This run uses the ASAP7 PDK with modified .lib files. The gates' delay, capacitance and power values were changed, so the results differ from those of the original ASAP7. The other PDK files (.lef, .gds, wire RC) are unchanged.

$ cat config.mk
export PLATFORM = asap7
export DESIGN_NAME = wf68k30l_movem_sequencer
export DESIGN_NICKNAME = d
export VERILOG_FILES = /design/src/rtl/wf68k30l_movem_sequencer.sv
export SDC_FILE = /design/constraint.sdc
export NUM_CORES = 1
export LEC_CHECK = 0
export BC_NLDM_LIB_FILES = /design/modified/asap7sc7p5t_AO_RVT_FF_nldm_211120.lib /design/modified/asap7sc7p5t_INVBUF_RVT_FF_nldm_220122.lib /design/modified/asap7sc7p5t_OA_RVT_FF_nldm_211120.lib /design/modified/asap7sc7p5t_SIMPLE_RVT_FF_nldm_211120.lib /design/modified/asap7sc7p5t_SEQ_RVT_FF_nldm_220123.lib
export BUFFER_PORTS_ARGS = -buffer_cell BUFx2_ASAP7_75t_R
export CAP_MARGIN = 20
export CORE_MARGIN = 1
export CORE_UTILIZATION = 61
export CORNER = BC
export DETAILED_ROUTE_END_ITERATION = 8
export MAX_ROUTING_LAYER = M5
export PLACE_DENSITY_LB_ADDON = 0.25
export SLEW_MARGIN = 25
export SYNTH_ARGS = -nofsm -noshare
export SYNTH_HDL_FRONTEND = slang
export SYNTH_SLANG_ARGS = --single-unit
$ cat constraint.sdc
# times in ps, capacitances in fF
create_clock -name CLK -period 575 [get_ports CLK]
set_input_delay 86.25 -clock CLK [delete_from_list [all_inputs] [get_ports CLK]]
set_output_delay 86.25 -clock CLK [all_outputs]
set_load 1 [all_outputs]
$ cat src/rtl/wf68k30l_movem_sequencer.sv
// MOVEM bus-transfer sequencer: walks the register mask, issues one bus cycle per
// selected register, and reports the final An value for the (An)+ / -(An) modes.
module wf68k30l_movem_sequencer #(
  parameter int unsigned ADR_W = 32
) (
  input  logic             CLK,
  input  logic             RESETn,
  input  logic             START,
  input  logic [15:0]      MASK,
  input  logic             MEM2REG,
  input  logic             PREDEC,
  input  logic             POSTINC,
  input  logic             SIZE_LONG,
  input  logic [2:0]       AN_SEL,
  input  logic [ADR_W-1:0] BASE_ADR,
  input  logic             BUS_ACK,
  input  logic             BUS_ERR,
  output logic             BUSY,
  output logic             BUS_REQ,
  output logic             BUS_WRn,
  output logic [ADR_W-1:0] BUS_ADR,
  output logic [3:0]       REG_PNTR,
  output logic             REG_WE,
  output logic             REG_SEXT,
  output logic             AN_UPDATE,
  output logic [ADR_W-1:0] AN_VALUE,
  output logic             DONE,
  output logic             ERR,
  output logic [4:0]       XFER_CNT
);

  typedef enum logic [1:0] {IDLE, XFER, FIN} state_t;

  state_t           state;
  logic [15:0]      rem_mask;
  logic             predec_q;
  logic             postinc_q;
  logic             long_q;
  logic             mem2reg_q;
  logic [2:0]       an_sel_q;
  logic             err_q;
  logic [ADR_W-1:0] an_final;

  logic             start_ok;
  logic [3:0]       first_idx;
  logic [3:0]       next_idx;
  logic [ADR_W-1:0] step_in;
  logic [ADR_W-1:0] step_q;
  logic [ADR_W-1:0] cnt_ext;
  logic [ADR_W-1:0] delta_in;

  // Index of the lowest set bit; 0 for an empty vector (never used in that case).
  function automatic logic [3:0] lsb_index(input logic [15:0] v);
    logic [3:0] r;
    r = 4'd0;
    for (int i = 15; i >= 0; i--) begin
      if (v[i]) r = 4'(i);
    end
    return r;
  endfunction

  function automatic logic [4:0] popcount16(input logic [15:0] v);
    logic [4:0] c;
    c = 5'd0;
    for (int i = 0; i < 16; i++) begin
      c = c + {4'd0, v[i]};
    end
    return c;
  endfunction

  // START coinciding with the DONE pulse is dropped even though the state is already IDLE.
  assign start_ok  = (state == IDLE) && START && !DONE;
  assign first_idx = lsb_index(MASK);
  assign next_idx  = lsb_index(rem_mask);
  assign step_in   = SIZE_LONG ? ADR_W'(4) : ADR_W'(2);
  assign step_q    = long_q ? ADR_W'(4) : ADR_W'(2);
  assign cnt_ext   = ADR_W'(popcount16(MASK));
  assign delta_in  = SIZE_LONG ? (cnt_ext << 2) : (cnt_ext << 1);

  // Write strobe follows the acknowledge directly; a postinc load of An itself is suppressed.
  assign REG_WE = (state == XFER) && BUS_ACK && !BUS_ERR && mem2reg_q &&
                  !(postinc_q && (REG_PNTR == {1'b1, an_sel_q}));

  always_ff @(posedge CLK or negedge RESETn) begin
    if (!RESETn) begin
      state     <= IDLE;
      rem_mask  <= 16'd0;
      predec_q  <= 1'b0;
      postinc_q <= 1'b0;
      long_q    <= 1'b0;
      mem2reg_q <= 1'b0;
      an_sel_q  <= 3'd0;
      err_q     <= 1'b0;
      an_final  <= '0;
      BUSY      <= 1'b0;
      BUS_REQ   <= 1'b0;
      BUS_WRn   <= 1'b0;
      BUS_ADR   <= '0;
      REG_PNTR  <= 4'd0;
      REG_SEXT  <= 1'b0;
      AN_UPDATE <= 1'b0;
      AN_VALUE  <= '0;
      DONE      <= 1'b0;
      ERR       <= 1'b0;
      XFER_CNT  <= 5'd0;
    end else begin
      DONE      <= 1'b0;
      ERR       <= 1'b0;
      AN_UPDATE <= 1'b0;
      case (state)
        IDLE: begin
          if (start_ok) begin
            predec_q  <= PREDEC;
            postinc_q <= POSTINC && !PREDEC;
            long_q    <= SIZE_LONG;
            mem2reg_q <= MEM2REG;
            an_sel_q  <= AN_SEL;
            err_q     <= 1'b0;
            an_final  <= PREDEC ? (BASE_ADR - delta_in) : (BASE_ADR + delta_in);
            BUSY      <= 1'b1;
            BUS_WRn   <= MEM2REG;
            REG_SEXT  <= MEM2REG && !SIZE_LONG;
            XFER_CNT  <= 5'd0;
            if (MASK != 16'd0) begin
              state    <= XFER;
              BUS_REQ  <= 1'b1;
              rem_mask <= MASK & (MASK - 16'd1);
              BUS_ADR  <= PREDEC ? (BASE_ADR - step_in) : BASE_ADR;
              REG_PNTR <= PREDEC ? ~first_idx : first_idx;
            end else begin
              state    <= FIN;
              rem_mask <= 16'd0;
            end
          end
        end
        XFER: begin
          if (BUS_ERR) begin
            err_q   <= 1'b1;
            BUS_REQ <= 1'b0;
            state   <= FIN;
          end else if (BUS_ACK) begin
            XFER_CNT <= XFER_CNT + 5'd1;
            if (rem_mask != 16'd0) begin
              rem_mask <= rem_mask & (rem_mask - 16'd1);
              REG_PNTR <= predec_q ? ~next_idx : next_idx;
              BUS_ADR  <= predec_q ? (BUS_ADR - step_q) : (BUS_ADR + step_q);
            end else begin
              BUS_REQ <= 1'b0;
              state   <= FIN;
            end
          end
        end
        FIN: begin
          DONE      <= 1'b1;
          ERR       <= err_q;
          AN_UPDATE <= (predec_q || postinc_q) && !err_q;
          AN_VALUE  <= an_final;
          BUSY      <= 1'b0;
          state     <= IDLE;
        end
        default: state <= IDLE;
      endcase
    end
  end

endmodule

$ cat asap7_excerpts/config.mk
# Excerpt of asap7/config.mk
# The design's config.mk overrides what is set with ?=.
export DONT_USE_CELLS          = *x1p*_ASAP7* *xp*_ASAP7*
export DONT_USE_CELLS          += SDF* ICG*
export MIN_ROUTING_LAYER       ?= M2
export MIN_CLK_ROUTING_LAYER   ?= M4
export MAX_ROUTING_LAYER       ?= M7
$ cat asap7_excerpts/tech.lef
# Excerpt of asap7/lef/asap7_tech_1x_201209.lef
LAYER M2
  TYPE ROUTING ;
  DIRECTION HORIZONTAL ;
  WIDTH 0.018 ;
  PITCH 0.045 0.036 ;
END M2
LAYER M3
  TYPE ROUTING ;
  DIRECTION VERTICAL ;
  PITCH 0.036 ;
  WIDTH 0.018 ;
END M3
LAYER M4
  TYPE ROUTING ;
  DIRECTION HORIZONTAL ;
  PITCH 0.048 ;
  WIDTH 0.024 ;
END M4
LAYER M5
  TYPE ROUTING ;
  DIRECTION VERTICAL ;
  PITCH 0.048 ;
  WIDTH 0.024 ;
END M5
LAYER M6
  TYPE ROUTING ;
  DIRECTION HORIZONTAL ;
  PITCH 0.064 ;
  WIDTH 0.032 ;
END M6
LAYER M7
  TYPE ROUTING ;
  DIRECTION VERTICAL ;
  PITCH 0.064 ;
  WIDTH 0.032 ;
  TYPE ROUTING ;
  DIRECTION VERTICAL ;
END M7
# Excerpt of asap7/lef/asap7sc7p5t_28_R_1x_220121a.lef
SITE asap7sc7p5t
  CLASS CORE ;
  SIZE 0.054 BY 0.270 ;
END asap7sc7p5t
$ cat asap7_excerpts/setRC.tcl
# Excerpt of asap7/setRC.tcl
# Resistance in kohm and capacitance in fF, per um of wire. Final timing uses extracted values instead.
set_layer_rc -layer M2 -resistance 4.62311E-02 -capacitance 1.84542E-01
set_layer_rc -layer M3 -resistance 3.63251E-02 -capacitance 1.53955E-01
set_layer_rc -layer M4 -resistance 2.03083E-02 -capacitance 1.89434E-01
set_layer_rc -layer M5 -resistance 1.93005E-02 -capacitance 1.71593E-01
set_layer_rc -layer M6 -resistance 1.18619E-02 -capacitance 1.76146E-01
set_layer_rc -layer M7 -resistance 1.25311E-02 -capacitance 1.47030E-01
set_wire_rc -signal -resistance 3.23151E-02 -capacitance 1.73323E-01
set_wire_rc -clock -resistance 5.13971E-02 -capacitance 1.44549E-01
$ cat asap7_excerpts/modified/cells.lib
/* Modified .lib (not the original ASAP7 values) */
/* Excerpt of the modified library that the flow read. It holds, for a selection of cell families,
   the type with the most instances after synthesis of run 1. It also covers part of the worst setup
   path after synthesis of run 1. Some of that path's arcs have their delay table, with only the
   index points near the path's slews and loads. Of an arc's conditions, only those that set its
   delay on the path are kept. The other tables are samples, cut to their first index points. Units
   and nominal conditions, the same in each file, are given once. Everything else is left out. */
/* /design/modified/asap7sc7p5t_AO_RVT_FF_nldm_211120.lib (modified) */
library (asap7sc7p5t_AO_RVT_FF_nldm_211120) {
  delay_model : table_lookup;
  capacitive_load_unit (1,ff);
  leakage_power_unit : "1pW";
  time_unit : "1ps";
  voltage_unit : "1V";
  input_threshold_pct_fall : 50;
  input_threshold_pct_rise : 50;
  nom_voltage : 0.77;
  output_threshold_pct_fall : 50;
  output_threshold_pct_rise : 50;
  slew_lower_threshold_pct_fall : 10;
  slew_lower_threshold_pct_rise : 10;
  slew_upper_threshold_pct_fall : 90;
  slew_upper_threshold_pct_rise : 90;
  lu_table_template (delay_template_7x7_x1) {
    variable_1 : input_net_transition;
    variable_2 : total_output_net_capacitance;
  }
  power_lut_template (power_template_7x7_x1) {
    variable_1 : input_transition_time;
    variable_2 : total_output_net_capacitance;
  }
  cell (AO21x1_ASAP7_75t_R) {
    area : 0.08748;
    leakage_power () {
      value : 76.274;
    }
    pin (Y) {
      direction : output;
      function : "(A1 * A2) + (B)";
      timing () {
        related_pin : "A2";
        timing_sense : positive_unate;
        timing_type : combinational;
        cell_fall (delay_template_7x7_x1) {
          index_1 ("10, 20");
          index_2 ("0.72, 1.44");
          values ( \
            "12.0648, 13.8163", \
            "14.1676, 15.9436" \
          );
        }
      }
      internal_power () {
        related_pin : "B";
        when : "(!A1 * !A2)";
        rise_power (power_template_7x7_x1) {
          index_1 ("5, 10, 20");
          index_2 ("0.72, 1.44");
          values ( \
            "0.176879, 0.185201", \
            "0.168386, 0.175234", \
            "0.163414, 0.16962" \
          );
        }
      }
    }
    pin (A1) {
      direction : input;
      capacitance : 0.620008;
      rise_capacitance : 0.620008;
      fall_capacitance : 0.611597;
    }
    pin (A2) {
      direction : input;
      capacitance : 0.634173;
      rise_capacitance : 0.634173;
      fall_capacitance : 0.634001;
    }
    pin (B) {
      direction : input;
      capacitance : 0.634463;
      rise_capacitance : 0.626818;
      fall_capacitance : 0.634463;
    }
  }
}
/* /design/modified/asap7sc7p5t_INVBUF_RVT_FF_nldm_220122.lib (modified) */
library (asap7sc7p5t_INVBUF_RVT_FF_nldm_211120) {
  lu_table_template (delay_template_7x7_x1) {
    variable_1 : input_net_transition;
    variable_2 : total_output_net_capacitance;
  }
  cell (BUFx2_ASAP7_75t_R) {
    area : 0.0729;
    leakage_power () {
      value : 73.9318;
    }
    pin (Y) {
      direction : output;
      function : "A";
      timing () {
        related_pin : "A";
        timing_sense : positive_unate;
        timing_type : combinational;
        cell_rise (delay_template_7x7_x1) {
          index_1 ("5, 10");
          index_2 ("2.88, 5.76");
          values ( \
            "12.4196, 15.7825", \
            "13.6792, 17.0441" \
          );
        }
      }
    }
    pin (A) {
      direction : input;
      capacitance : 0.577042;
      rise_capacitance : 0.577042;
      fall_capacitance : 0.576706;
    }
  }
  cell (INVx1_ASAP7_75t_R) {
    area : 0.04374;
    leakage_power () {
      value : 35.5517;
    }
    pin (Y) {
      direction : output;
      function : "!A";
      timing () {
        related_pin : "A";
        timing_sense : negative_unate;
        timing_type : combinational;
        cell_fall (delay_template_7x7_x1) {
          index_1 ("5, 10, 20");
          index_2 ("1.44, 2.88");
          values ( \
            "4.01864, 6.12949", \
            "5.00013, 7.16291", \
            "6.40093, 9.04611" \
          );
        }
      }
    }
    pin (A) {
      direction : input;
      capacitance : 0.74525;
      rise_capacitance : 0.745209;
      fall_capacitance : 0.74525;
    }
  }
}
/* /design/modified/asap7sc7p5t_OA_RVT_FF_nldm_211120.lib (modified) */
library (asap7sc7p5t_OA_RVT_FF_nldm_211120) {
  lu_table_template (delay_template_7x7_x1) {
    variable_1 : input_net_transition;
    variable_2 : total_output_net_capacitance;
  }
  cell (OA21x2_ASAP7_75t_R) {
    area : 0.10206;
    leakage_power () {
      value : 66.3001;
    }
    pin (Y) {
      direction : output;
      function : "(A1 * B) + (A2 * B)";
    }
    pin (A1) {
      direction : input;
      capacitance : 0.674009;
      rise_capacitance : 0.665031;
      fall_capacitance : 0.674009;
    }
    pin (A2) {
      direction : input;
      capacitance : 0.706854;
      rise_capacitance : 0.706854;
      fall_capacitance : 0.706779;
    }
    pin (B) {
      direction : input;
      capacitance : 0.69359;
      rise_capacitance : 0.69359;
      fall_capacitance : 0.685885;
    }
  }
  cell (OA31x2_ASAP7_75t_R) {
    area : 0.2187;
    pin (Y) {
      direction : output;
      function : "(A1 * B1) + (A2 * B1) + (A3 * B1)";
      timing () {
        related_pin : "A3";
        timing_sense : positive_unate;
        timing_type : combinational;
        cell_rise (delay_template_7x7_x1) {
          index_1 ("5, 10, 20");
          index_2 ("1.44, 2.88");
          values ( \
            "11.9673, 13.7617", \
            "12.7656, 14.523", \
            "14.5982, 16.3458" \
          );
        }
      }
    }
    pin (A1) {
      direction : input;
      capacitance : 1.06478;
      rise_capacitance : 1.04502;
      fall_capacitance : 1.06478;
    }
    pin (A2) {
      direction : input;
      capacitance : 1.06947;
      rise_capacitance : 1.05213;
      fall_capacitance : 1.06947;
    }
    pin (A3) {
      direction : input;
      capacitance : 1.26297;
      rise_capacitance : 1.26297;
      fall_capacitance : 1.26124;
    }
    pin (B1) {
      direction : input;
      capacitance : 0.606219;
      rise_capacitance : 0.606219;
      fall_capacitance : 0.598018;
    }
  }
}
/* /design/modified/asap7sc7p5t_SIMPLE_RVT_FF_nldm_211120.lib (modified) */
library (asap7sc7p5t_SIMPLE_RVT_FF_nldm_250407) {
  lu_table_template (delay_template_7x7) {
    variable_1 : input_net_transition;
    variable_2 : total_output_net_capacitance;
  }
  power_lut_template (power_template_7x7) {
    variable_1 : input_transition_time;
    variable_2 : total_output_net_capacitance;
  }
  cell (AND3x1_ASAP7_75t_R) {
    area : 0.08748;
    cell_leakage_power : 76.0891;
    leakage_power () {
      value : 76.0891;
    }
    pin (Y) {
      direction : output;
      function : "(A * B * C)";
      timing () {
        related_pin : "B";
        timing_sense : positive_unate;
        timing_type : combinational;
        cell_fall (delay_template_7x7) {
          index_1 ("5, 10, 20, 40");
          index_2 ("0.72, 1.44, 2.88");
          values ( \
            "9.54395, 11.2365, 14.3204", \
            "10.9953, 12.6918, 15.7824", \
            "13.3444, 15.0831, 18.2112", \
            "16.5663, 18.369, 21.542" \
          );
        }
      }
    }
    pin (A) {
      direction : input;
      capacitance : 0.646789;
      rise_capacitance : 0.645898;
      fall_capacitance : 0.646789;
    }
    pin (B) {
      direction : input;
      capacitance : 0.606323;
      rise_capacitance : 0.606323;
      fall_capacitance : 0.595263;
    }
    pin (C) {
      direction : input;
      capacitance : 0.638963;
      rise_capacitance : 0.638963;
      fall_capacitance : 0.627143;
    }
  }
  cell (FAx1_ASAP7_75t_R) {
    area : 0.20412;
    cell_leakage_power : 78.5322;
    leakage_power () {
      value : 78.5322;
    }
    pin (CON) {
      direction : output;
      function : "(!A * !B) + (!A * !CI) + (!B * !CI)";
    }
    pin (SN) {
      direction : output;
      function : "(A * B * !CI) + (A * !B * CI) + (!A * B * CI) + (!A * !B * !CI)";
      timing () {
        related_pin : "CON";
        timing_sense : negative_unate;
        timing_type : combinational_rise;
        when : "(!A * !B * CI)";
        cell_rise (delay_template_7x7) {
          index_1 ("20, 40, 80");
          index_2 ("0.72, 1.44, 2.88");
          values ( \
            "8.97526, 11.305, 15.2839", \
            "11.656, 14.7377, 19.7464", \
            "15.2827, 19.3446, 26.0772" \
          );
        }
      }
    }
    pin (A) {
      direction : input;
      capacitance : 1.85938;
      rise_capacitance : 1.85938;
      fall_capacitance : 1.85767;
    }
    pin (B) {
      direction : input;
      capacitance : 2.0402;
      rise_capacitance : 2.03723;
      fall_capacitance : 2.0402;
    }
    pin (CI) {
      direction : input;
      capacitance : 1.50267;
      rise_capacitance : 1.50063;
      fall_capacitance : 1.50267;
    }
  }
  cell (NAND2x1_ASAP7_75t_R) {
    area : 0.08748;
    cell_leakage_power : 62.0694;
    leakage_power () {
      value : 62.0694;
    }
    pin (Y) {
      direction : output;
      function : "(!A) + (!B)";
    }
    pin (A) {
      direction : input;
      capacitance : 0.809235;
      rise_capacitance : 0.809235;
      fall_capacitance : 0.783983;
    }
    pin (B) {
      direction : input;
      capacitance : 0.810412;
      rise_capacitance : 0.809205;
      fall_capacitance : 0.810412;
    }
  }
  cell (NAND3x1_ASAP7_75t_R) {
    area : 0.16038;
    pin (Y) {
      direction : output;
      function : "(!A) + (!B) + (!C)";
      timing () {
        related_pin : "C";
        timing_sense : negative_unate;
        timing_type : combinational;
        cell_rise (delay_template_7x7) {
          index_1 ("5, 10, 20, 40");
          index_2 ("0.72, 1.44, 2.88");
          values ( \
            "10.4476, 12.413, 16.2269", \
            "12.002, 13.9762, 17.8119", \
            "15.2471, 17.263, 21.1087", \
            "20.462, 23.0218, 27.5678" \
          );
        }
      }
    }
    pin (A) {
      direction : input;
      capacitance : 1.06551;
      rise_capacitance : 1.0622;
      fall_capacitance : 1.06551;
    }
    pin (B) {
      direction : input;
      capacitance : 1.03647;
      rise_capacitance : 1.03647;
      fall_capacitance : 1.00281;
    }
    pin (C) {
      direction : input;
      capacitance : 1.00006;
      rise_capacitance : 1.00006;
      fall_capacitance : 0.962782;
    }
  }
  cell (NOR2x1_ASAP7_75t_R) {
    area : 0.08748;
    cell_leakage_power : 27.065;
    leakage_power () {
      value : 27.065;
    }
    pin (Y) {
      direction : output;
      function : "(!A * !B)";
      timing () {
        related_pin : "A";
        timing_sense : negative_unate;
        timing_type : combinational;
        cell_rise (delay_template_7x7) {
          index_1 ("5, 10, 20");
          index_2 ("0.72, 1.44");
          values ( \
            "5.83477, 7.45926", \
            "6.88282, 8.55916", \
            "8.23304, 10.2317" \
          );
        }
      }
    }
    pin (A) {
      direction : input;
      capacitance : 0.893341;
      rise_capacitance : 0.863255;
      fall_capacitance : 0.893341;
    }
    pin (B) {
      direction : input;
      capacitance : 0.905436;
      rise_capacitance : 0.905436;
      fall_capacitance : 0.903829;
    }
  }
  cell (OR3x1_ASAP7_75t_R) {
    area : 0.08748;
    cell_leakage_power : 69.1664;
    leakage_power () {
      value : 69.1664;
    }
    pin (Y) {
      direction : output;
      function : "(A) + (B) + (C)";
    }
    pin (A) {
      direction : input;
      capacitance : 0.634084;
      rise_capacitance : 0.634084;
      fall_capacitance : 0.632893;
    }
    pin (B) {
      direction : input;
      capacitance : 0.594791;
      rise_capacitance : 0.583416;
      fall_capacitance : 0.594791;
    }
    pin (C) {
      direction : input;
      capacitance : 0.62688;
      rise_capacitance : 0.614168;
      fall_capacitance : 0.62688;
    }
  }
  cell (OR5x1_ASAP7_75t_R) {
    area : 0.11664;
    pin (Y) {
      direction : output;
      function : "(A) + (B) + (C) + (D) + (E)";
      timing () {
        related_pin : "D";
        timing_sense : positive_unate;
        timing_type : combinational;
        cell_fall (delay_template_7x7) {
          index_1 ("5, 10");
          index_2 ("1.44, 2.88");
          values ( \
            "23.2493, 26.7561", \
            "23.8853, 27.3831" \
          );
        }
      }
    }
    pin (A) {
      direction : input;
      capacitance : 0.55032;
      rise_capacitance : 0.55032;
      fall_capacitance : 0.548473;
    }
    pin (B) {
      direction : input;
      capacitance : 0.506804;
      rise_capacitance : 0.495751;
      fall_capacitance : 0.506804;
    }
    pin (C) {
      direction : input;
      capacitance : 0.50486;
      rise_capacitance : 0.493271;
      fall_capacitance : 0.50486;
    }
    pin (D) {
      direction : input;
      capacitance : 0.505254;
      rise_capacitance : 0.492765;
      fall_capacitance : 0.505254;
    }
    pin (E) {
      direction : input;
      capacitance : 0.5448;
      rise_capacitance : 0.531515;
      fall_capacitance : 0.5448;
    }
  }
  cell (TIEHIx1_ASAP7_75t_R) {
    area : 0.04374;
    cell_leakage_power : 0.691877;
    leakage_power () {
      value : 0.691877;
    }
    pin (H) {
      direction : output;
      function : "1";
    }
  }
  cell (XNOR2x2_ASAP7_75t_R) {
    area : 0.16038;
    cell_leakage_power : 149.734;
    leakage_power () {
      value : 149.734;
    }
    pin (Y) {
      direction : output;
      function : "(A * B) + (!A * !B)";
      internal_power () {
        related_pin : "B";
        rise_power (power_template_7x7) {
          index_1 ("5, 10, 20");
          index_2 ("1.44, 2.88, 5.76");
          values ( \
            "1.7297, 1.757, 1.78016", \
            "1.71318, 1.73884, 1.76342", \
            "1.70316, 1.72934, 1.75415" \
          );
        }
      }
    }
    pin (A) {
      direction : input;
      capacitance : 0.76839;
      rise_capacitance : 0.763839;
      fall_capacitance : 0.76839;
    }
    pin (B) {
      direction : input;
      capacitance : 0.720181;
      rise_capacitance : 0.720181;
      fall_capacitance : 0.651934;
    }
  }
  cell (XOR2x2_ASAP7_75t_R) {
    area : 0.16038;
    pin (Y) {
      direction : output;
      function : "(A * !B) + (!A * B)";
      timing () {
        related_pin : "B";
        timing_sense : non_unate;
        timing_type : combinational;
        cell_rise (delay_template_7x7) {
          index_1 ("20, 40, 80");
          index_2 ("1.44, 2.88");
          values ( \
            "29.2029, 31.905", \
            "33.7645, 36.4546", \
            "40.4142, 43.1079" \
          );
        }
      }
    }
    pin (A) {
      direction : input;
      capacitance : 0.707036;
      rise_capacitance : 0.65229;
      fall_capacitance : 0.707036;
    }
    pin (B) {
      direction : input;
      capacitance : 0.768035;
      rise_capacitance : 0.768035;
      fall_capacitance : 0.763392;
    }
  }
}
/* /design/modified/asap7sc7p5t_SEQ_RVT_FF_nldm_220123.lib (modified) */
library (asap7sc7p5t_SEQ_RVT_FF_nldm_220123) {
  lu_table_template (delay_template_7x7) {
    variable_1 : input_net_transition;
    variable_2 : total_output_net_capacitance;
  }
  power_lut_template (passive_power_template_7x1) {
    variable_1 : input_transition_time;
  }
  cell (DFFASRHQNx1_ASAP7_75t_R) {
    area : 0.37908;
    leakage_power () {
      value : 167.79;
    }
    pin (QN) {
      direction : output;
      function : "IQN";
      timing () {
        related_pin : "CLK";
        timing_sense : non_unate;
        timing_type : rising_edge;
        cell_rise (delay_template_7x7) {
          index_1 ("5, 10");
          index_2 ("0.72, 1.44");
          values ( \
            "38.4217, 42.0948", \
            "39.9974, 43.681" \
          );
        }
      }
    }
    pin (CLK) {
      direction : input;
      capacitance : 0.422648;
      rise_capacitance : 0.422648;
      fall_capacitance : 0.422485;
      internal_power () {
        when : "(!D * !RESETN * !SETN * !QN)";
        rise_power (passive_power_template_7x1) {
          index_1 ("5, 10");
          values ( \
            "0.38133, 0.375812" \
          );
        }
      }
    }
    pin (D) {
      direction : input;
      capacitance : 0.52368;
      rise_capacitance : 0.52368;
      fall_capacitance : 0.521229;
    }
    pin (RESETN) {
      direction : input;
      capacitance : 0.674444;
      rise_capacitance : 0.674444;
      fall_capacitance : 0.672255;
    }
    pin (SETN) {
      direction : input;
      capacitance : 0.978146;
      rise_capacitance : 0.976172;
      fall_capacitance : 0.978146;
    }
    ff (IQN,IQNN) {
      clear : "!SETN";
      clocked_on : "CLK";
      next_state : "!D";
      preset : "!RESETN";
    }
  }
}
(results with the modified .lib)
**The excerpt's cells in the synthesized netlist of run 1**

Instances and area:

| cell type | count | area (µm²) |
|---|---|---|
| INVx1 | 172 | 7.523 |
| AO21x1 | 158 | 13.822 |
| DFFASRHQNx1 | 136 | 51.555 |
| BUFx2 | 95 | 6.926 |
| OA21x2 | 86 | 8.777 |
| NAND2x1 | 79 | 6.911 |
| XNOR2x2 | 78 | 12.510 |
| OR3x1 | 68 | 5.949 |
| NOR2x1 | 66 | 5.774 |
| AND3x1 | 60 | 5.249 |
| XOR2x2 | 22 | 3.528 |
| OR5x1 | 15 | 1.750 |
| FAx1 | 12 | 2.449 |
| OA31x2 | 4 | 0.875 |
| NAND3x1 | 4 | 0.642 |
| TIEHIx1 | 1 | 0.044 |
| other types (29) | 321 | 37.354 |
| all cells | 1,377 | 171.636 |

**Slew, load and delay along the worst setup path after synthesis of run 1**

Ideal clock, no wire load.

- Path type: input -> register
- Input arrival: 86.2 ps

Arc by arc:

| cell type | arc | edge in and out | slew at the input (ps) | fanout | load (fF) | cell delay (ps) | output arrival (ps) |
|---|---|---|---|---|---|---|---|
| INVx1 | A -> Y | fall -> rise | 0.0 | 2 | 2.52 | 5.3 | 91.5 |
| FAx1 | B -> CON | rise -> fall | 10.1 | 6 | 5.04 | 21.9 | 113.4 |
| FAx1 | CON -> SN | fall -> rise | 38.6 | 1 | 0.75 | 11.6 | 125.0 |
| INVx1 | A -> Y | rise -> fall | 17.9 | 1 | 1.50 | 6.2 | 131.2 |
| FAx1 | CI -> CON | fall -> rise | 7.5 | 5 | 3.88 | 21.6 | 152.8 |
| XNOR2x2 | A -> Y | rise -> fall | 41.9 | 1 | 0.65 | 31.2 | 184.0 |
| XNOR2x2 | B -> Y | fall -> rise | 7.6 | 1 | 1.50 | 21.8 | 205.7 |
| FAx1 | CI -> SN | rise -> fall | 9.4 | 2 | 2.79 | 37.5 | 243.2 |
| FAx1 | B -> CON | fall -> rise | 32.8 | 7 | 4.58 | 30.5 | 273.7 |
| XOR2x2 | B -> Y | rise -> rise | 48.0 | 2 | 1.19 | 34.6 | 308.3 |
| AND4x1 | D -> Y | rise -> rise | 9.2 | 2 | 1.97 | 23.5 | 331.9 |
| OA31x2 | A3 -> Y | rise -> rise | 15.8 | 1 | 0.63 | 12.8 | 344.7 |
| AO21x1 | B -> Y | rise -> rise | 4.8 | 1 | 0.58 | 8.0 | 352.7 |
| BUFx2 | A -> Y | rise -> rise | 5.6 | 3 | 4.14 | 14.0 | 366.7 |
| FAx1 | B -> CON | rise -> fall | 12.6 | 2 | 1.24 | 11.6 | 378.3 |
| AO221x1 | C -> Y | fall -> fall | 15.8 | 2 | 1.01 | 19.8 | 398.1 |
| AO32x1 | B2 -> Y | fall -> fall | 8.3 | 4 | 2.99 | 23.3 | 421.4 |
| AO21x1 | A2 -> Y | fall -> fall | 15.6 | 2 | 1.17 | 14.3 | 435.7 |
| AO221x1 | B2 -> Y | fall -> fall | 7.7 | 2 | 1.60 | 18.9 | 454.6 |
| AND3x1 | B -> Y | fall -> fall | 10.6 | 2 | 1.27 | 12.4 | 467.0 |
| OR5x1 | D -> Y | fall -> fall | 7.7 | 2 | 1.60 | 24.0 | 491.0 |
| NAND3x1 | C -> Y | fall -> rise | 11.0 | 1 | 1.15 | 13.5 | 504.5 |
| AO31x2 | A3 -> Y | rise -> rise | 16.6 | 1 | 0.52 | 12.8 | 517.3 |

- Arrival time: 517.3 ps
- Required time: 559.8 ps
- Setup slack: 42.6 ps

(results with the modified .lib)
==> results.cfg, run 1 <==
[job]
cap_violations = 0

[floorplan]
io-pin-count = 141
fp.dieH_um = 18.8
coreArea_um2 = 276
die_w_um = 18.8
rows = 61
initial_utilization = 0.623
dieArea_um2 = 352

[sta]
min_period_over_period = 0.882
setup_viol = 0
hold_viol_final = 0
worst_pin_slew_ps = 195
setup_slack_ps = 68.1
final_max_slew_viol_count = 0
rsz0062_at_grt = no
fmax_mhz = 1970
fin_crit_ps = 507
fin_worst_skew_ps = 4.70
maxSlewHeadroom = 0.391
setup_tns_ps = 0

[yosys]
synthAdderAreaFrac = 0.0204
ys_seq_area_frac = 0.300
ys_seq_elements = 136
yosys.area_share.simple = 0.240
synth_compound_area_frac = 0.254
synthCells = 1377
yosysUniqueCellTypes = 45
synth_comb_area_leader = compound AO/OA/AOI/OAI gates
synthArstFlopShare = 1.00
synth_xor_area_frac = 0.0996
yosys_warnings = 1
synth_ff_type = DFFASRHQNx1
synth_area_per_cell_um2 = 0.125
syn_area_um2 = 172

[global_route]
grt_usage = 0.176
grt_max_degree = 137
overflow = 0
grt_pass1_vias = 12100
grt_pass1_wl_um = 6120

[place]
dpl_worst_slack_ps = 21.4
hpwl_um = 2870
place.gp.congestion = 0.638
io_buffers = 140

[setup_path]
critical_path_class = primary input to flip-flop
worstPathArrival_ps = 541
start_kind = primary input
crit_required_ps = 609
crit_path_end_kind = flip-flop
r2r_cells = 18
worst-path-max-fanout = 5

[min_path]
hold_path_class = flip-flop to flip-flop
holdPathStages = 1

[pwr]
ir_worst_vdd_uv = 5050
p_leak_nw = 93.6
total_power_w = 0.00346
p_per_area_nw_per_um2 = 18200

[clock_tree]
cts_tree = built
clock-root-buffer = BUFx4
clk_pin_slew_ps = 9
clockBufferDepth = 2
clkSinkCount = 136
clk_latency_ps = 52
cts_resized = 0
cts_buffers = 17
cts_setup_buffers = 0
ctsHtreeMaxLevel = 4
hold_buffers = 0

[routing]
drc_errors = 0
wirelength_m2_um = 1300
postRouteAntennaNets = 0
wl_per_cell_um = 2.26
route.m4.wl_um = 471
detail_route.iter0.violations = 489
dr.pass1.iters = 4
avgViaCountPerCell = 7.89
via_count = 13600
wl_m3_um = 2000
wl_um = 3890

[cells_and_area]
num_antenna_cells = 0
area_growth_pct = 10.9
drive_gt1_frac = 0.309
fin_nets = 1656

[outcome]
status = completed
[state kept, by name, indices dropped and copies added (netlist names)]
name       flops
AN_UPDATE      1
AN_VALUE      32
BUSY           1
BUS_ADR       32
BUS_REQ        1
DONE           1
ERR            1
REG_PNTR       4
REG_SEXT       1
XFER_CNT       5
an_final      32
an_sel_q       3
err_q          1
long_q         1
mem2reg_q      1
postinc_q      1
predec_q       1
rem_mask      15
state          2
[final timing paths]
| check | startpoint | end | slack, ps |
|---|---|---|---|
| setup / recovery | MASK[1] | an_final[28] | 68 |
| hold / removal | BUS_REQ | BUS_REQ | 38 |
| setup reg to reg | predec_q | BUS_ADR[29] | 160 |
| hold reg to reg | BUS_REQ | BUS_REQ | 38 |
| max in group asynchronous | RESETn | an_final[22] | 460 |
| min in group asynchronous | RESETn | BUS_ADR[1] | 40 |
[logic make-up (layout without fill, tap and decap cells)]
logic type               after synthesis  after routing
flip-flops                           136            136
XOR/XNOR                             106            106
buffers and inverters                269            354
AND/OR/NAND/NOR                      442            442
AO/OA/AOI/OAI                        403            403
other                                  1            136
adder cells (fa/ha/maj)               20             20
[report_power, final]
part           total [W]  switching (W)  internal (W)
sequential      0.000902       0.000194      0.000708
clock           0.000477       0.000147      0.000330
combinational    0.00208       0.000861       0.00122
total            0.00346        0.00120       0.00226
[Yosys cell counts, types with 12 or more instances]
library cell / instances / area [um^2]
XNOR2x2: 78 / 12.5
OR3x1: 68 / 5.95
NAND2x1: 79 / 6.91
AO22x1: 14 / 1.84
NOR2x1: 66 / 5.77
FAx1: 12 / 2.45
AND2x2: 33 / 2.89
OAI21x1: 34 / 3.97
AND5x1: 20 / 2.33
OR2x2: 30 / 2.62
AND4x1: 20 / 2.04
AO32x1: 23 / 2.68
XOR2x2: 22 / 3.53
AND3x1: 60 / 5.25
BUFx2: 95 / 6.93
OA21x2: 86 / 8.78
OR4x1: 40 / 4.08
OR5x1: 15 / 1.75
INVx1: 172 / 7.52
OA211x2: 30 / 3.50
AOI21x1: 21 / 2.45
DFFASRHQNx1: 136 / 51.6
AO21x1: 158 / 13.8
[metrics by stage]
stage / instances / hold WS [ps] / utilization / area, um^2
2_1_floorplan: 1512 / 36.0 / - / 178
3_3_place_gp: 1686 / 36.9 / 0.671 / 185
3_5_place_dp: 1686 / 37.1 / 0.671 / 185
4_1_cts: 1718 / 37.4 / 0.689 / 190
5_1_grt: 1719 / 38.7 / 0.690 / 190
6_report: 1719 / 37.7 / 0.690 / 190
[per-layer routing]
layer,share of wire,vias to the layer above,global-route usage
M6,0,0,-
M4,0.12,99,0.0307
M3,0.51,1021,0.282
M1,-,5022,-
M5,0.030,0,0.0317
M2,0.33,7415,0.314
M7,0,-,-
[area by class of cell]
class | count | area (um^2)
Clock inverter | 11 | 0.802
Multi-Input combinational cell | 971 | 105
Clock buffer | 21 | 4.13
Fill cell | 1510 | 85.4
Sequential cell | 136 | 51.6
Inverter | 173 | 7.58
Timing Repair Buffer | 149 | 11.3
Tap cell | 122 | 3.56
Tie cell | 136 | 5.95
[critical path, stage by stage]
cell and delay, ps:
BUFx2 14, FAx1 45, FAx1 30, XNOR2x2 27, XNOR2x2 26, FAx1 40, FAx1 23, XOR2x2 31
AND4x1 24, OA31x2 13, AO21x1 17, FAx1 14, AO221x1 21, AO32x1 25, AO21x1 15, AO221x1 21
AND3x1 14, OR5x1 25, NAND3x1 14, AO31x2 13
[placed cells by master (no fill, tap or decap), types with 8 or more instances in the layout]
cell type	instances
INVx1	172
AO21x1	158
BUFx2	140
DFFASRHQNx1	136
TIEHIx1	136
OA21x2	86
NAND2x1	79
XNOR2x2	78
OR3x1	68
NOR2x1	66
AND3x1	60
OR4x1	40
OAI21x1	34
AND2x2	33
OR2x2	30
OA211x2	30
AO32x1	23
XOR2x2	22
AOI21x1	21
AND4x1	20
AND5x1	20
BUFx10	16
OR5x1	15
AO22x1	14
FAx1	12
MAJx2	8
AO31x2	8
(Power assumes the default switching activity.)
==> inputs of run 2 (changes only) <==
Settings changed: PLACE_DENSITY from default to 0.8, PLACE_DENSITY_LB_ADDON 0.25 to default.
(results with the modified .lib)
==> results.cfg, run 2 (synthesis gave the netlist of run 1 again) <==
[cells_and_area]
drive_gt1_frac = 0.309
area_growth_pct = 11.3
finish.utilization = 0.693
num_antenna_cells = 0
final_cell_mix = 172 x INVx1, 158 x AO21x1, 141 x BUFx2, 136 x DFFASRHQNx1, 136 x TIEHIx1
fin_nets = 1657
reg_top3 = AN_VALUE: 32 flops, BUS_ADR: 32 flops, an_final: 32 flops
layout_commonest_cell = INVx1

[place]
io_buffers = 140
hpwl_um = 2910
place.gp.congestion = 0.652

[routing]
dr.pass1.iters = 4
drc_errors = 0
wl_um = 3950
avgViaCountPerCell = 7.93
wirelength_m2_um = 1370
detail_route.iter0.violations = 436
wl_m3_um = 1990
wl_per_cell_um = 2.30
postRouteAntennaNets = 0
route.m4.wl_um = 488
routed.top_layer = M5
via_count = 13600

[pwr]
ir_worst_vdd_uv = 4910
p_per_area_nw_per_um2 = 18500
p_leak_nw = 94.2

[global_route]
grt_usage = 0.177
overflow = 0
grt_pass1_vias = 12000
grt_max_degree = 74
grt_pass1_wl_um = 6120

[sta]
setup_viol = 0
setup_tns_ps = 0
min_period_over_period = 0.889
final_max_slew_viol_count = 0
worst_pin_slew_ps = 201
maxSlewHeadroom = 0.372
fin_worst_skew_ps = 4.62
rsz0062_at_grt = no
hold_viol_final = 0
fmax_mhz = 1960
fin_crit_ps = 511

[setup_path]
cp_slowest_stage_delay_ps = 47
critical_path_class = primary input to flip-flop
cp.buffers_inverters = 1
worstPathArrival_ps = 544
worst-path-max-fanout = 5
crit_top_cell = FAx1
crit_path_end_kind = flip-flop
start_kind = primary input
crit_required_ps = 608
cp_slowest_cell = FAx1
cp_top_family = adder cells
crit_chain = BUFx2 -> FAx1 -> FAx1 -> XNOR2x2 -> XNOR2x2 -> FAx1 -> FAx1 -> XOR2x2 -> AND4x1 -> OA31x2 -> AO21x1 -> FAx1 -> AO221x1 -> AO32x1 -> AO21x1 -> AO221x1 -> AND3x1 -> OR5x1 -> NAND3x1 -> AO31x2

[floorplan]
coreArea_um2 = 276
io-pin-count = 141
die_w_um = 18.8
rows = 61
initial_utilization = 0.623
dieArea_um2 = 352
fp.dieH_um = 18.8

[clock_tree]
clockBufferDepth = 2
cts_resized = 0
cts_buffers = 17
clk_latency_ps = 51
clkSinkCount = 136
cts_setup_buffers = 0
clock-root-buffer = BUFx4
hold_buffers = 0
ctsHtreeMaxLevel = 4
clk_pin_slew_ps = 9
cts_tree = built

[outcome]
status = completed

[job]
cap_violations = 0

[min_path]
hold_path_class = flip-flop to flip-flop
-- run 2: cell count changes in the layout (fill, tap and decap cells not counted), sizes merged --
cell,previous run,this run
INV,184,179
BUF,170,176
-- run 2: stage by stage --
step           setup slack [ps]  hold WS, ps  total power [W]  area (um^2)  instances
2_1_floorplan              42.6         36.0          0.00270          178       1512
3_3_place_gp               27.7         37.8          0.00295          185       1686
3_5_place_dp               20.7         37.9          0.00297          185       1686
4_1_cts                    69.0         38.9          0.00352          191       1718
5_1_grt                    53.9         39.7          0.00364          191       1720
6_report                   63.6         39.2          0.00354          191       1720
-- run 2: final timing paths --
kind | from | endpoint | slack, ps | depth (start not counted)
min in group asynchronous | RESETn | BUS_ADR[2] | 50 | 1
worst min-delay path | BUS_REQ | BUS_REQ | 39 | 1
worst min register to register | BUS_REQ | BUS_REQ | 39 | 1
max in group asynchronous | RESETn | an_final[21] | 425 | 2
worst max register to register | predec_q | BUS_ADR[29] | 179 | 18
worst max-delay path | MASK[1] | an_final[28] | 64 | 20
-- run 2: metal layers --
layer | vias up | track usage
M6 | 0 | -
M7 | - | -
M4 | 106 | 0.0343
M1 | 5023 | -
M2 | 7482 | 0.319
M3 | 1031 | 0.280
M5 | 0 | 0.0287
-- run 2: area by class of cell --
type | instances | area [um^2]
Clock inverter | 6 | 0.365
Clock buffer | 26 | 5.22
Inverter | 173 | 7.58
Sequential cell | 136 | 51.6
Tap cell | 122 | 3.56
Multi-Input combinational cell | 971 | 105
Tie cell | 136 | 5.95
Fill cell | 1513 | 84.7
Timing Repair Buffer | 150 | 11.3
-- run 2: power breakdown --
part	switching, W	internal (W)
Sequential	0.000194	0.000709
Clock	0.000140	0.000405
Combinational	0.000863	0.00123
Total	0.00120	0.00234
==> inputs of run 3 (changes only) <==
Settings changed: RECOVER_POWER from default to 100, SKIP_LAST_GASP from default to 1.
(results with the modified .lib)
==> results.cfg, run 3 (synthesis gave the netlist of run 1 again) <==
[setup_path]
critical_path_class = primary input to flip-flop
crit_path_end_kind = flip-flop
crit_top_cell = FAx1
crit_required_ps = 608
worstReg2RegStart = predec_q
worst-path-max-fanout = 6
start_kind = primary input
cp_slowest_stage_delay_ps = 46
r2r_cells = 18
worstPathArrival_ps = 546
cp_slowest_cell = FAx1
crit_chain = BUFx2 -> FAx1 -> FAx1 -> XNOR2x2 -> XNOR2x2 -> FAx1 -> FAx1 -> BUFx2 -> XNOR2x2 -> OA31x2 -> OA31x2 -> AO21x1 -> FAx1 -> AO221x1 -> AO32x1 -> AO21x1 -> AO221x1 -> AND3x1 -> OR5x1 -> NAND3x1 -> AO31x2
worstSetupStartpoint = MASK[1]

[cells_and_area]
reg_top3 = AN_VALUE: 32 flops, BUS_ADR: 32 flops, an_final: 32 flops
fin_nets = 1657
n_fill_cell = 1517
drive_gt1_frac = 0.309
layout_commonest_cell = INVx1
area_growth_pct = 11.2
num_antenna_cells = 0
final_cell_mix = 172 x INVx1, 158 x AO21x1, 147 x BUFx2, 136 x DFFASRHQNx1, 136 x TIEHIx1

[global_route]
overflow = 0
grt_max_degree = 74
grt_pass1_vias = 12000
grt_usage = 0.177
grt_pass1_wl_um = 6120

[clock_tree]
clk_pin_slew_ps = 9
hold_buffers = 0
clockBufferDepth = 2
ctsHtreeMaxLevel = 4
clock-root-buffer = BUFx4
clkSinkCount = 136
cts_resized = 0
clk_latency_ps = 52
cts_tree = built
cts_setup_buffers = 0
cts_buffers = 17

[floorplan]
rows = 61
dieArea_um2 = 352
initial_utilization = 0.623
io-pin-count = 141
die_w_um = 18.8
coreArea_um2 = 276
fp.dieH_um = 18.8

[place]
hpwl_um = 2910
io_buffers = 140
place.gp.congestion = 0.652

[routing]
postRouteAntennaNets = 0
dr.pass1.iters = 4
via_count = 13700
wl_per_cell_um = 2.30
detail_route.iter0.violations = 450
wl_um = 3960
drc_errors = 0
avgViaCountPerCell = 7.96

[pwr]
p_per_area_nw_per_um2 = 18600
p_leak_nw = 94.1
ir_worst_vdd_uv = 4920

[sta]
min_period_over_period = 0.892
fmax_mhz = 1950
fin_worst_skew_ps = 4.54
worst_pin_slew_ps = 222
fin_crit_ps = 513
rsz0062_at_grt = no
hold_viol_final = 0
setup_tns_ps = 0
maxSlewHeadroom = 0.306
setup_viol = 0
final_max_slew_viol_count = 0
finalHoldWorstSlack_ps = 39.0

[job]
cap_violations = 0

[min_path]
hold_start = BUS_REQ
holdPathStages = 1
hold_path_class = flip-flop to flip-flop

[outcome]
status = completed
-- run 3: report_power, final --
group | total (W) | internal (W) | switching, W
combinational | 0.00209 | 0.00123 | 0.000863
sequential | 0.000903 | 0.000709 | 0.000194
clock | 0.000546 | 0.000405 | 0.000141
-- run 3: per-layer routing --
layer | track usage | wire length [um] | part of all wire | vias to the layer above
M1 | - | - | - | 5023
M7 | - | 0 | 0 | -
M5 | 0.0287 | 102 | 0.026 | 0
M4 | 0.0343 | 499 | 0.13 | 100
M2 | 0.319 | 1350 | 0.34 | 7460
M3 | 0.280 | 2000 | 0.51 | 1104
M6 | - | 0 | 0 | 0
-- run 3: critical path, delay by kind of cell --
kind	cells	cell delay [ps]
XOR/XNOR	3	77
adder cells (fa/ha/maj)	5	155
AND/OR/NAND/NOR	3	52
buffers and inverters	2	33
AO/OA/AOI/OAI	8	139
-- run 3: per-stage QoR --
stage	total power (W)	instances	setup WS (ps)	cell area, um^2	utilization
after CTS	0.00352	1718	69.0	191	0.691
final	0.00354	1720	61.9	191	0.692
after detailed placement	0.00297	1686	20.7	185	0.671
after global routing	0.00364	1720	51.7	191	0.692
after global placement	0.00295	1686	27.7	185	0.671
after floorplan	0.00270	1512	42.6	178	-
-- run 3: final cells by class --
| type | count | area [um^2] | area share |
|---|---|---|---|
| Multi-Input combinational cell | 971 | 105 | 0.553 |
| Sequential cell | 136 | 51.6 | 0.270 |
| Timing Repair Buffer | 150 | 11.2 | 0.0585 |
| Inverter | 173 | 7.58 | 0.0397 |
| Tie cell | 136 | 5.95 | 0.0312 |
| Clock buffer | 26 | 5.22 | 0.0274 |
| Tap cell | 122 | 3.56 | 0.0186 |
| Clock inverter | 6 | 0.365 | 0.00191 |
-- run 3: path summary, 6_finish.rpt --
check / end / slack, ps
setup / recovery: an_final[28] / 62
hold / removal: BUS_REQ / 39
setup reg to reg: BUS_ADR[29] / 149
hold reg to reg: BUS_REQ / 39
max in group asynchronous: REG_SEXT / 392
min in group asynchronous: BUS_ADR[2] / 49
